`config.mk`:
```
export PLATFORM = ihp-sg13g2
export DESIGN_NAME = fetch_sequencer
export DESIGN_NICKNAME = d
export VERILOG_FILES = /design/src/rtl/fetch_sequencer.sv
export SDC_FILE = /design/constraint.sdc
export NUM_CORES = 1
export LEC_CHECK = 0
export ABC_AREA = 1
export ABC_CLOCK_PERIOD_IN_PS = 900
export BUFFER_PORTS_ARGS = -buffer_cell sg13g2_buf_2
export CORE_AREA = 24 24 87 90
export DETAILED_ROUTE_END_ITERATION = 8
export DIE_AREA = 0 0 111 114
export GPL_ROUTABILITY_DRIVEN = 1
export MAX_ROUTING_LAYER = Metal4
export SYNTH_ARGS = -nofsm -noshare
export SYNTH_HDL_FRONTEND = slang
export SYNTH_SLANG_ARGS = --single-unit
```
`constraint.sdc`:
```
create_clock -name clk -period 0.9 [get_ports clk]
set_clock_uncertainty 0.15 [all_clocks]
set_input_delay 0.18 -clock clk [delete_from_list [all_inputs] [get_ports clk]]
set_output_delay 0.18 -clock clk [all_outputs]
set_load 0.01 [all_outputs]
```
`src/rtl/fetch_sequencer.sv`:
```
`default_nettype none
// ============================================================================
//  Module      : fetch_sequencer
//  Description : Fetch/exec controller for the 4-bit computer. Holds the PC,
//                latches ROM instructions and decodes operand-mux, register
//                load and RAM write controls.
//  Revision    : 1.0 - initial release
// ============================================================================
module fetch_sequencer #(
    parameter int PC_W   = 4,
    parameter int DATA_W = 4
) (
    input  logic              clk,
    input  logic              rst,
    input  logic              run,
    input  logic [7:0]        rom_data,
    input  logic              carry,
    output logic [PC_W-1:0]   rom_addr,
    output logic [DATA_W-1:0] imm,
    output logic              mux_sel,
    output logic              mux_enable,
    output logic              ld_a,
    output logic              ld_b,
    output logic              ram_we,
    output logic              halted
);

    localparam logic [1:0] c_st_idle  = 2'd0;
    localparam logic [1:0] c_st_fetch = 2'd1;
    localparam logic [1:0] c_st_exec  = 2'd2;
    localparam logic [1:0] c_st_halt  = 2'd3;

    localparam logic [3:0] c_op_ldai = 4'h1;
    localparam logic [3:0] c_op_ldbi = 4'h2;
    localparam logic [3:0] c_op_ldam = 4'h3;
    localparam logic [3:0] c_op_ldbm = 4'h4;
    localparam logic [3:0] c_op_sta  = 4'h6;
    localparam logic [3:0] c_op_jmp  = 4'h7;
    localparam logic [3:0] c_op_jnc  = 4'h8;
    localparam logic [3:0] c_op_hlt  = 4'hF;

    logic [1:0]      r_state;
    logic [1:0]      w_state_next;
    logic [PC_W-1:0] r_pc;
    logic [PC_W-1:0] w_pc_next;
    logic [PC_W-1:0] w_jump_tgt;
    logic [7:0]      r_ir;
    logic [3:0]      w_opcode;

    assign w_opcode   = r_ir[7:4];
    assign w_jump_tgt = PC_W'(r_ir[DATA_W-1:0]);
    assign rom_addr   = r_pc;
    assign imm        = r_ir[DATA_W-1:0];
    assign halted     = (r_state == c_st_halt);

    always_comb begin
        w_state_next = r_state;
        w_pc_next    = r_pc;
        mux_sel      = 1'b0;
        mux_enable   = 1'b0;
        ld_a         = 1'b0;
        ld_b         = 1'b0;
        ram_we       = 1'b0;
        case (r_state)
            c_st_idle: begin
                if (run) w_state_next = c_st_fetch;
            end
            c_st_fetch: begin
                w_state_next = run ? c_st_exec : c_st_idle;
            end
            c_st_exec: begin
                // Every instruction advances the PC except taken jumps and HLT.
                w_state_next = c_st_fetch;
                w_pc_next    = r_pc + 1'b1;
                case (w_opcode)
                    c_op_ldai: begin mux_enable = 1'b1; ld_a = 1'b1; end
                    c_op_ldbi: begin mux_enable = 1'b1; ld_b = 1'b1; end
                    c_op_ldam: begin mux_enable = 1'b1; mux_sel = 1'b1; ld_a = 1'b1; end
                    c_op_ldbm: begin mux_enable = 1'b1; mux_sel = 1'b1; ld_b = 1'b1; end
                    c_op_sta:  ram_we = 1'b1;
                    c_op_jmp:  w_pc_next = w_jump_tgt;
                    c_op_jnc:  if (!carry) w_pc_next = w_jump_tgt;
                    c_op_hlt: begin
                        w_pc_next    = r_pc;
                        w_state_next = c_st_halt;
                    end
                    default: ;
                endcase
            end
            default: ;
        endcase
    end

    always_ff @(posedge clk) begin
        if (rst) begin
            r_state <= c_st_idle;
            r_pc    <= '0;
            r_ir    <= 8'h00;
        end else begin
            r_state <= w_state_next;
            r_pc    <= w_pc_next;
            if (r_state == c_st_fetch && run) r_ir <= rom_data;
        end
    end

endmodule
`default_nettype wire

```
# Word level (Yosys, flattened, before mapping)
# Index checks and enable logic that the tools add are counted.
dict set report op_classes {
  n_addsub 1
  n_mul 0
  div 0
  n_lt_le_gt_ge 0
  n_eq_ne 12
  n_shift 0
  mux 16
  n_bitwise 1
  reduce_logical 9
}
# operator count
set op_table {}
lappend op_table {{$eq A4 B3 Y1 const B} 3}
lappend op_table {{$pmux W4 S3} 1}
lappend op_table {{$mux W1} 10}
lappend op_table {{$eq A4 B2 Y1 const B} 2}
lappend op_table {{$eq A4 B4 Y1 const B} 2}
lappend op_table {{$mux W2} 3}
lappend op_table {{$pmux W2 S3} 1}
lappend op_table {{$reduce_or A2 Y1} 3}
lappend op_table {{$add A4 B1 Y4 const B} 1}
lappend op_table {{$eq A2 B2 Y1 const B} 2}
lappend op_table {{$eq A4 B1 Y1 const B} 1}
lappend op_table {{$mux W4} 1}
lappend op_table {{$reduce_and A2 Y1} 2}
lappend op_table {{$reduce_or A4 Y1} 1}
lappend op_table {{$reduce_bool A3 Y1} 1}
lappend op_table {{$eq A2 B1 Y1 const B} 1}
lappend op_table {{$logic_not A2 Y1} 1}
lappend op_table {{$ne A2 B2 Y1 const B} 1}
lappend op_table {{$logic_and A1 B1 Y1} 1}
lappend op_table {{$not A1 Y1} 1}
dict set report totals {
  reg_bits 14
  latchBits 0
  mem_bits_rw 0
  romBits 0
  in_bits 12
  out_inout_bits 14
  wordCells 42
  memories 0
}

# Longest topological paths before layout
# Gate-level depths: netlist of the first run.
dict set report depth {
  depth_word 4
  depth_mapped 9
  depth_no_buf 9
}

# Least setup slack after synthesis of the first run
# Ideal clock, no wire load.
dict set report synth_timing {
  kind {reg2out}
  startpoint {register r_ir[7]}
  endpoint {output mux_enable}
  arrival_time_ns 0.622
  required_time_ns 0.570
  setup_slack_ns -0.052
  path_stages_with_launch 5
  path_buffers 0
  cell_sequence {dfrbpq_1 > nor2_1 > nand3_1 > a21oi_1 > nand2b_1}
}
dict set report synth_between {
  elab_chain_cells 4
}
# item line_no
set synth_rtl {}
lappend synth_rtl {{start, declared} 47} ;# logic [7:0] r_ir;
lappend synth_rtl {{start signal, assigned} 102} ;# if (r_state == c_st_fetch && run) r_ir <= rom_data;
lappend synth_rtl {{$eq A4 B3 Y1, or another cell as far along} 75} ;# case (w_opcode)
lappend synth_rtl {{$reduce_or A4 Y1 (no source line) (*)} -}
lappend synth_rtl {{$mux W1 (*)} 75}
lappend synth_rtl {{$mux W1 (*)} 64} ;# case (r_state)
lappend synth_rtl {{end, declared} 21} ;# output logic mux_enable,
# Mark *: on every way between the ends. The rest lies on a longest branch, timed or not.

# Final worst setup path of the first run
dict set report layout_timing {
  startpoint {register r_ir[4]}
  endpoint {output mux_sel}
}
dict set report layout_between {
  elab_chain_cells 4
}
# item line_no
set layout_rtl {}
lappend layout_rtl {{$eq A4 B3 Y1 / $eq A4 B2 Y1 (equally long branches)} 75}
lappend layout_rtl {{$reduce_or A2 Y1 (no source line) (*)} -}
lappend layout_rtl {{$mux W1 (*)} 75}
lappend layout_rtl {{$mux W1 (*)} 64}
lappend layout_rtl {{end, declared} 20} ;# output logic mux_sel,
# Marks and branches as above.

==> run_results.csv, run 1 <==
group,metric,value,unit
sta,fin_ws,-0.272,ns
sta,rsz0062_at_grt,"yes",
die,die_area,12700,um2
logic_synthesis,syn_area,1520,um2
placed_design,dp_hpwl,2600,um
grt,grt_max_degree,9,
setup_path,cpPeakStageDelay,0.22,ns
layout,fillers,210,
die,placementRows,16,
route,dr.pass1.iters,4,
setup_path,worst_path_max_delay_cell,"dfrbpq_2",
run_status,violations,"negative setup slack",
logic_synthesis,synth.area.top_cells,"dfrbpq_1 45%, a21oi_1 9.0%, nand2_1 7.7%",
die,design.portCount,26,
logic_synthesis,synth_comb_area_leader,"simple AND/OR/NAND/NOR gates",
layout,stdcell_area,2320,um2
logic_synthesis,syn_avg_cell_area,13.7,um2
layout,diodes,0,
route,drtAntennaViolNets,0,
die,fp.dieW,111,um
logic_synthesis,muxShareOfSynthArea,0,%
setup_path,crit_family,"flip-flops",
grt,groute.usage.overall,5.49,%
die,core_area,3800,um2
cts,clk_path_buf_depth,2,
setup_path,required,0.57,ns
route,drtIter0Drc,41,
die,tap_cells,0,
logic_synthesis,yosys.area.top_type,"dfrbpq_1",
pwr,power_density,525,nW/um2
run_status,status,"complete, but fails checks",
layout,final_cells,187,
cts,root_buffer,"buf_2",
route,totalWireLength,3560,um
placed_design,io_buffer_count,25,
sta,fanout_violations,0,
grt,grt_pass1_vias,921,
cts,clkTransAtPathRegs,0.08,ns
pwr,ir_drop,5.75,mV
cts,h-tree-depth,1,
layout,regArea,699,um2
sta,worst_hold_slack,0.0399,ns
layout,drive_above_1_share,43.3,%
logic_synthesis,synth-xor-area-share,0,%
layout,multiInputGateArea,706,um2
route,routedWlPerCell,19.1,um
sta,worstMarginPinSlew,0.142,ns
sta,setup_viol,19,
die,initial_core_util,39.9,%
cts,insertion_delay,0.18,ns
sta,fmax,0.853,GHz
placed_design,placed_area,1970,um2
placed_design,dp.cells,164,
setup_path,cp-end-kind,"output port",
layout,final_util,61.1,%
setup_path,path_class,"reg2out",
layout,syn_to_final_growth,53.2,%
setup_path,critPathLaunchType,"register",
sta,slew_viol_final,0,
sta,maxSlewHeadroom,94.3,%
logic_synthesis,synth_top_area_share,45.2,%
layout,nets,200,
setup_path,path_buf_inv,2,
placed_design,gp_congestion,0.616,
route,vias_per_cell,4.90,
setup_path,path_max_fanout,4,
cts,cts_tree,"done",
setup_path,path_cells,"nor2_2, nand2_2, buf_1, a21oi_2, buf_2",
cts,cts_buffers,3,
sta,period_needed,1.17,ns
sta,period_share,130,%
grt,antenna_found_initial,0,
sta,hold_violations,0,
run,maxCapViolCount,0,
route,drc,0,
logic_synthesis,synthCells,111,
pwr,leakagePower,108,nW
logic_synthesis,ys_ff_latch,14,
cts,clock_sinks,14,
grt,grt_pass1_wl,5460,um
logic_synthesis,synth.yosys.warnings,1,
grt,grt-ovfl-total,0,
worst_hold_path,hp-class,"in2reg",
setup_path,arrival,0.84,ns
logic_synthesis,synth_seq_area_share,45.2,%
logic_synthesis,synth_cell_types,22,
die,die_h,114,um
route,vias,916,
pwr,fin_total_pwr,1.22,mW
logic_synthesis,synth_simple_gate_area_share,26.8,%
logic_synthesis,synth-compound-area-share,15.3,%
-- routing by layer --
| metal | global-route usage [%] | wire [um] | up-vias |
|---|---|---|---|
| Metal3 | 5.71 | 1420 | 20 |
| Metal1 | - | - | 504 |
| Metal5 | - | 0 | - |
| Metal2 | 10.7 | 2060 | 392 |
| Metal4 | 0 | 88 | 0 |
-- sequential cells by signal, indices dropped and copies added (netlist names) --
name / count
r_state: 2
rom_addr: 4
r_ir: 8
-- placed cells by master, fill, tap and decap left out, drive strengths merged --
cell,count
nor2b,1
tiehi,14
nor2,7
nor3,1
a21oi,15
nand2,21
inv,19
nor4,1
a221oi,1
nand2b,3
nand4,1
buf,69
dlygate4sd3,1
dfrbpq,14
o21ai,9
nand3,10
-- power breakdown --
group	internal, mW	switching, mW	total [mW]
clock network	0.0796	0.127	0.207
logic	0.0696	0.0709	0.140
registers	0.861	0.0115	0.873
-- worst paths after layout --
kind | startpoint | to | slack, ns | depth (start not counted)
worst max-delay path | r_ir[4]$_SDFFE_PP0P_ | mux_sel | -0.27 | 5
worst min-delay path | rom_data[1] | r_ir[1]$_SDFFE_PP0P_ | 0.04 | 3
worst max register to register | r_ir[7]$_SDFFE_PP0P_ | rom_addr[2]$_SDFFE_PP0P_ | -0.26 | 10
worst min register to register | r_ir[1]$_SDFFE_PP0P_ | r_ir[1]$_SDFFE_PP0P_ | 0.17 | 2
-- Yosys cell counts, drive strengths merged --
master and instances:
nor2b 1, nand3 10, tiehi 1, nor2 7
nand4 1, nand2b 3, nand2 21, o21ai 9
a21oi 15, buf 7, nor3 1, dfrbpq 14
a221oi 1, inv 19, nor4 1
-- cell type report --
class,count,share of cell area (%)
multi-input cells,70,30.4
flip-flops and latches,14,30.1
repair buffers,66,28.1
inverters,19,5.62
tie cells,14,4.37
clock buffers,4,1.48
-- worst reg2reg max path: stages (launching register included) --
cell	delay (ns)
dfrbpq_2	0.23
inv_4	0.03
buf_1	0.08
buf_8	0.08
nor2_2	0.05
nand3_1	0.13
nand3_1	0.11
nand2_2	0.07
nand2b_2	0.04
nand2_2	0.05
nor2b_2	0.04
-- repair_timing --
| action | 4_1_cts | 5_1_grt |
|---|---|---|
| pin swaps | 7 | 9 |
| gates resized for setup | 12 | 22 |
| setup buffers | 18 | 2 |
| hold buffers | 1 | 0 |
| setup endpoints to repair | 19 | 22 |
| hold endpoints to repair | 3 | 0 |
-- per-stage QoR --
| stage | TNS, ns | setup WS, ns |
|---|---|---|
| 6_report | -2.75 | -0.272 |
| 2_1_floorplan | 0 | 0.00159 |
| 3_3_place_gp | -0.569 | -0.0516 |
| 5_1_grt | -4.13 | -0.370 |
| 3_5_place_dp | -0.894 | -0.0892 |
| 4_1_cts | -2.36 | -0.271 |
-- cell families after synthesis --
family	count (synthesis)
simple gates	45
buf+inv	26
compound gates	25
flops	14
other cells	1
Note: power is estimated with default switching activity, not from simulation.
==> inputs of run 2 (changes only) <==
Settings changed: BUFFER_PORTS_ARGS -buffer_cell sg13g2_buf_2 to not set, DONT_BUFFER_PORTS set to 1, SKIP_CTS_REPAIR_TIMING set to 1, SLEW_MARGIN set to 20.
==> run_results.csv, run 2 (same netlist as run 1, synthesis figures left out) <==
group,metric,value,unit
grt,grt_pass1_vias,773,
route,vias,854,
layout,syn_to_final_growth,44.4,%
run_status,status,"complete, but fails checks",
setup_path,cp-end-kind,"output port",
cts,clkTransAtPathRegs,0.08,ns
placed_design,dp.cells,143,
route,drtAntennaViolNets,0,
die,tap_cells,0,
cts,root_buffer,"buf_2",
placed_design,pre_cts_slack,-0.0956,ns
cts,cts_buffers,3,
run,maxCapViolCount,0,
cts,insertion_delay,0.17,ns
layout,layout_common_cells,"29 x buf_1, 14 x tiehi, 11 x nand2_1, 11 x inv_1",
cts,cts_tree,"done",
cts,clock_sinks,14,
sta,fanout_violations,0,
setup_path,required,0.57,ns
worst_hold_path,hp-class,"in2reg",
layout,final_cells,167,
route,dr.pass1.iters,4,
die,die_area,12700,um2
placed_design,gp_congestion,0.614,
grt,grt-ovfl-total,0,
run_status,violations,"negative hold slack, negative setup slack",
sta,fin_ws,-0.250,ns
route,routedWlPerCell,19.6,um
die,design.portCount,26,
setup_path,critPathLaunch,"r_ir[5]$_SDFFE_PP0P_",
layout,drive_above_1_share,32.9,%
layout,diodes,0,
layout,stdcell_area,2190,um2
sta,slew_viol_final,0,
setup_path,critPathLaunchType,"register",
sta,setup_tns,-2.34,ns
grt,groute.usage.overall,4.80,%
worst_hold_path,holdCritStartpoint,"rom_data[6]",
pwr,leakagePower,115,nW
sta,setup_viol,19,
sta,maxSlewHeadroom,94.5,%
pwr,power_density,549,nW/um2
die,die_h,114,um
sta,rsz0062_at_grt,"yes",
grt,grt_max_degree,9,
setup_path,arrival,0.82,ns
pwr,fin_total_pwr,1.20,mW
die,initial_core_util,39.9,%
layout,final_util,57.6,%
route,vias_per_cell,5.11,
setup_path,path_max_fanout,3,
setup_path,worstReg2RegStart,"r_ir[7]$_SDFFE_PP0P_",
placed_design,io_buffer_count,0,
layout,regMostFlops,"r_ir",
sta,worst_hold_slack,-0.0183,ns
sta,period_needed,1.15,ns
die,placementRows,16,
grt,antenna_found_initial,0,
route,drc,0,
grt,grt_pass1_wl,4660,um
pwr,ir_drop,7.21,mV
sta,fmax,0.870,GHz
route,totalWireLength,3270,um
layout,largest_reg_flops,8,
sta,hold_violations,1,
layout,final_common_cell,"buf_1",
placed_design,placed_area,1800,um2
cts,h-tree-depth,1,
sta,worstMarginPinSlew,0.138,ns
layout,nets,180,
sta,period_share,128,%
die,core_area,3800,um2
route,drtIter0Drc,62,
die,fp.dieW,111,um
cts,clk_path_buf_depth,2,
setup_path,path_class,"reg2out",
placed_design,dp_hpwl,2580,um
## run 2: path summary, 6_finish.rpt
kind                                            endpoint  slack, ns  depth (start not counted)
worst max-delay path                          mux_enable      -0.25                          5
worst min register to register  rom_addr[3]$_SDFFE_PP0P_       0.19                          2
worst min-delay path                r_ir[6]$_SDFFE_PP0P_      -0.02                          2
worst max register to register  rom_addr[2]$_SDFFE_PP0P_      -0.18                         10
## run 2: critical path, cell delays in order (launching register included)
cell,delay [ns]
dfrbpq_2,0.21
buf_1,0.07
nor2_2,0.10
nand2_2,0.08
a21oi_2,0.07
nand2b_2,0.11
## run 2: layout make-up
cell class | count | area [um2]
inverter | 19 | 129
sequential | 14 | 700
timing repair buffer | 46 | 510
clock buffer | 4 | 34.5
multi-input combinational | 70 | 715
tie | 14 | 102
fill | 212 | 1610
## run 2: where the power goes
| group | total, mW | internal (mW) | switching [mW] |
|---|---|---|---|
| clock | 0.204 | 0.0796 | 0.124 |
| combinational | 0.121 | 0.0612 | 0.0600 |
| sequential | 0.877 | 0.861 | 0.0159 |
| total | 1.20 | 1.00 | 0.200 |
## run 2: layer usage
metal	global-route usage, %	wire length (um)	vias to the layer above
Metal5	-	0	-
Metal2	9.60	1860	370
Metal3	4.80	1300	19
Metal4	0	116	0
Metal1	-	-	465
==> inputs of run 3 (changes only) <==
Settings changed: SETUP_SLACK_MARGIN set to 0.2.
==> run_results.csv, run 3 (same netlist as run 1, synthesis figures left out) <==
group,metric,value,unit
route,dr.pass1.iters,4,
layout,fillers,220,
layout,regMostFlops,"r_ir",
cts,cts_buffers,3,
setup_path,critPathLaunchType,"register",
grt,antenna_found_initial,0,
route,drtAntennaViolNets,0,
setup_path,required,0.57,ns
die,die_h,114,um
layout,syn_to_final_growth,41.3,%
run_status,status,"complete, but fails checks",
placed_design,dp.cells,143,
layout,layout_common_cells,"29 x buf_1, 14 x tiehi, 13 x dfrbpq_2",
sta,setup_viol,19,
worst_hold_path,hp-class,"in2reg",
run,maxCapViolCount,0,
sta,worstMarginPinSlew,0.144,ns
route,vias,812,
placed_design,gp_congestion,0.618,
route,drtIter0Drc,74,
route,drc,0,
grt,groute.usage.overall,5.16,%
layout,largest_reg_flops,8,
layout,diodes,0,
layout,multiInputGateArea,742,um2
sta,rsz0062_at_grt,"yes",
pwr,power_density,556,nW/um2
grt,grt_pass1_vias,786,
die,die_area,12700,um2
pwr,ir_drop,5.91,mV
placed_design,io_buffer_count,0,
grt,grt_max_degree,9,
setup_path,cp-end-kind,"output port",
pwr,leakagePower,116,nW
sta,hold_violations,6,
cts,clkTransAtPathRegs,0.08,ns
route,totalWireLength,3460,um
cts,cts_tree,"done",
sta,maxSlewHeadroom,94.3,%
sta,period_share,127,%
placed_design,dp_hpwl,2650,um
grt,grt_pass1_wl,4950,um
grt,grt-ovfl-total,0,
layout,final_common_cell,"buf_1",
route,vias_per_cell,4.98,
cts,clk_path_buf_depth,2,
setup_path,arrival,0.81,ns
sta,period_needed,1.14,ns
sta,setup_tns,-3.10,ns
layout,drive_above_1_share,42.9,%
route,routedWlPerCell,21.2,um
die,tap_cells,0,
die,placementRows,16,
layout,final_cells,163,
die,initial_core_util,39.9,%
setup_path,path_max_fanout,3,
sta,fin_ws,-0.243,ns
cts,h-tree-depth,1,
cts,clock_sinks,14,
die,fp.dieW,111,um
layout,nets,176,
sta,fmax,0.875,GHz
sta,slew_viol_final,0,
layout,regArea,709,um2
die,core_area,3800,um2
sta,fanout_violations,0,
layout,final_util,56.3,%
placed_design,pre_cts_slack,-0.0712,ns
die,design.portCount,26,
cts,root_buffer,"buf_2",
sta,worst_hold_slack,-0.103,ns
run_status,violations,"negative hold slack, negative setup slack",
cts,insertion_delay,0.18,ns
setup_path,path_class,"reg2out",
run 3: worst max-delay path, stage by stage, from the launching register on:
cell and delay, ns:
dfrbpq_2 0.22, inv_4 0.03, nor2_2 0.08, inv_1 0.09, nor4_2 0.10, buf_2 0.11
run 3: worst paths after layout:
kind | startpoint | endpoint | slack (ns) | cells after the start
worst max-delay path | r_state[1]$_SDFFE_PP0P_ | ram_we | -0.24 | 5
worst min-delay path | rst | r_state[0]$_SDFFE_PP0P_ | -0.10 | 1
worst max register to register | r_ir[7]$_SDFFE_PP0P_ | rom_addr[1]$_SDFFE_PP0P_ | -0.19 | 10
worst min register to register | r_ir[0]$_SDFFE_PP0P_ | rom_addr[0]$_SDFFE_PP0P_ | 0.19 | 2
run 3: layer usage:
layer	up-vias	track usage (%)	wire length (um)
Metal5	-	-	0
Metal3	10	5.17	1320
Metal1	455	-	-
Metal2	347	10.3	2050
Metal4	0	0	85
run 3: report_power, final:
part | total (mW) | switching [mW] | internal (mW)
registers | 0.881 | 0.0168 | 0.865
clock network | 0.207 | 0.127 | 0.0796
logic | 0.103 | 0.0602 | 0.0429
run 3: cell type report:
| type | instances | share of cell area, % |
|---|---|---|
| clock buffer | 4 | 1.61 |
| timing repair buffer | 42 | 20.0 |
| multi-input combinational | 70 | 34.6 |
| sequential | 14 | 33.1 |
| tie | 14 | 4.74 |
| inverter | 19 | 5.93 |
run 3: per-stage QoR:
stage | hold WS, ns | power, mW | cell area, um2
after floorplan | 0.0827 | 0.956 | 1690
after global placement | 0.0850 | 0.978 | 1840
after detailed placement | 0.0872 | 0.982 | 1840
after CTS | -0.111 | 1.18 | 1880
after global routing | -0.124 | 1.24 | 2140
final | -0.103 | 1.19 | 2140
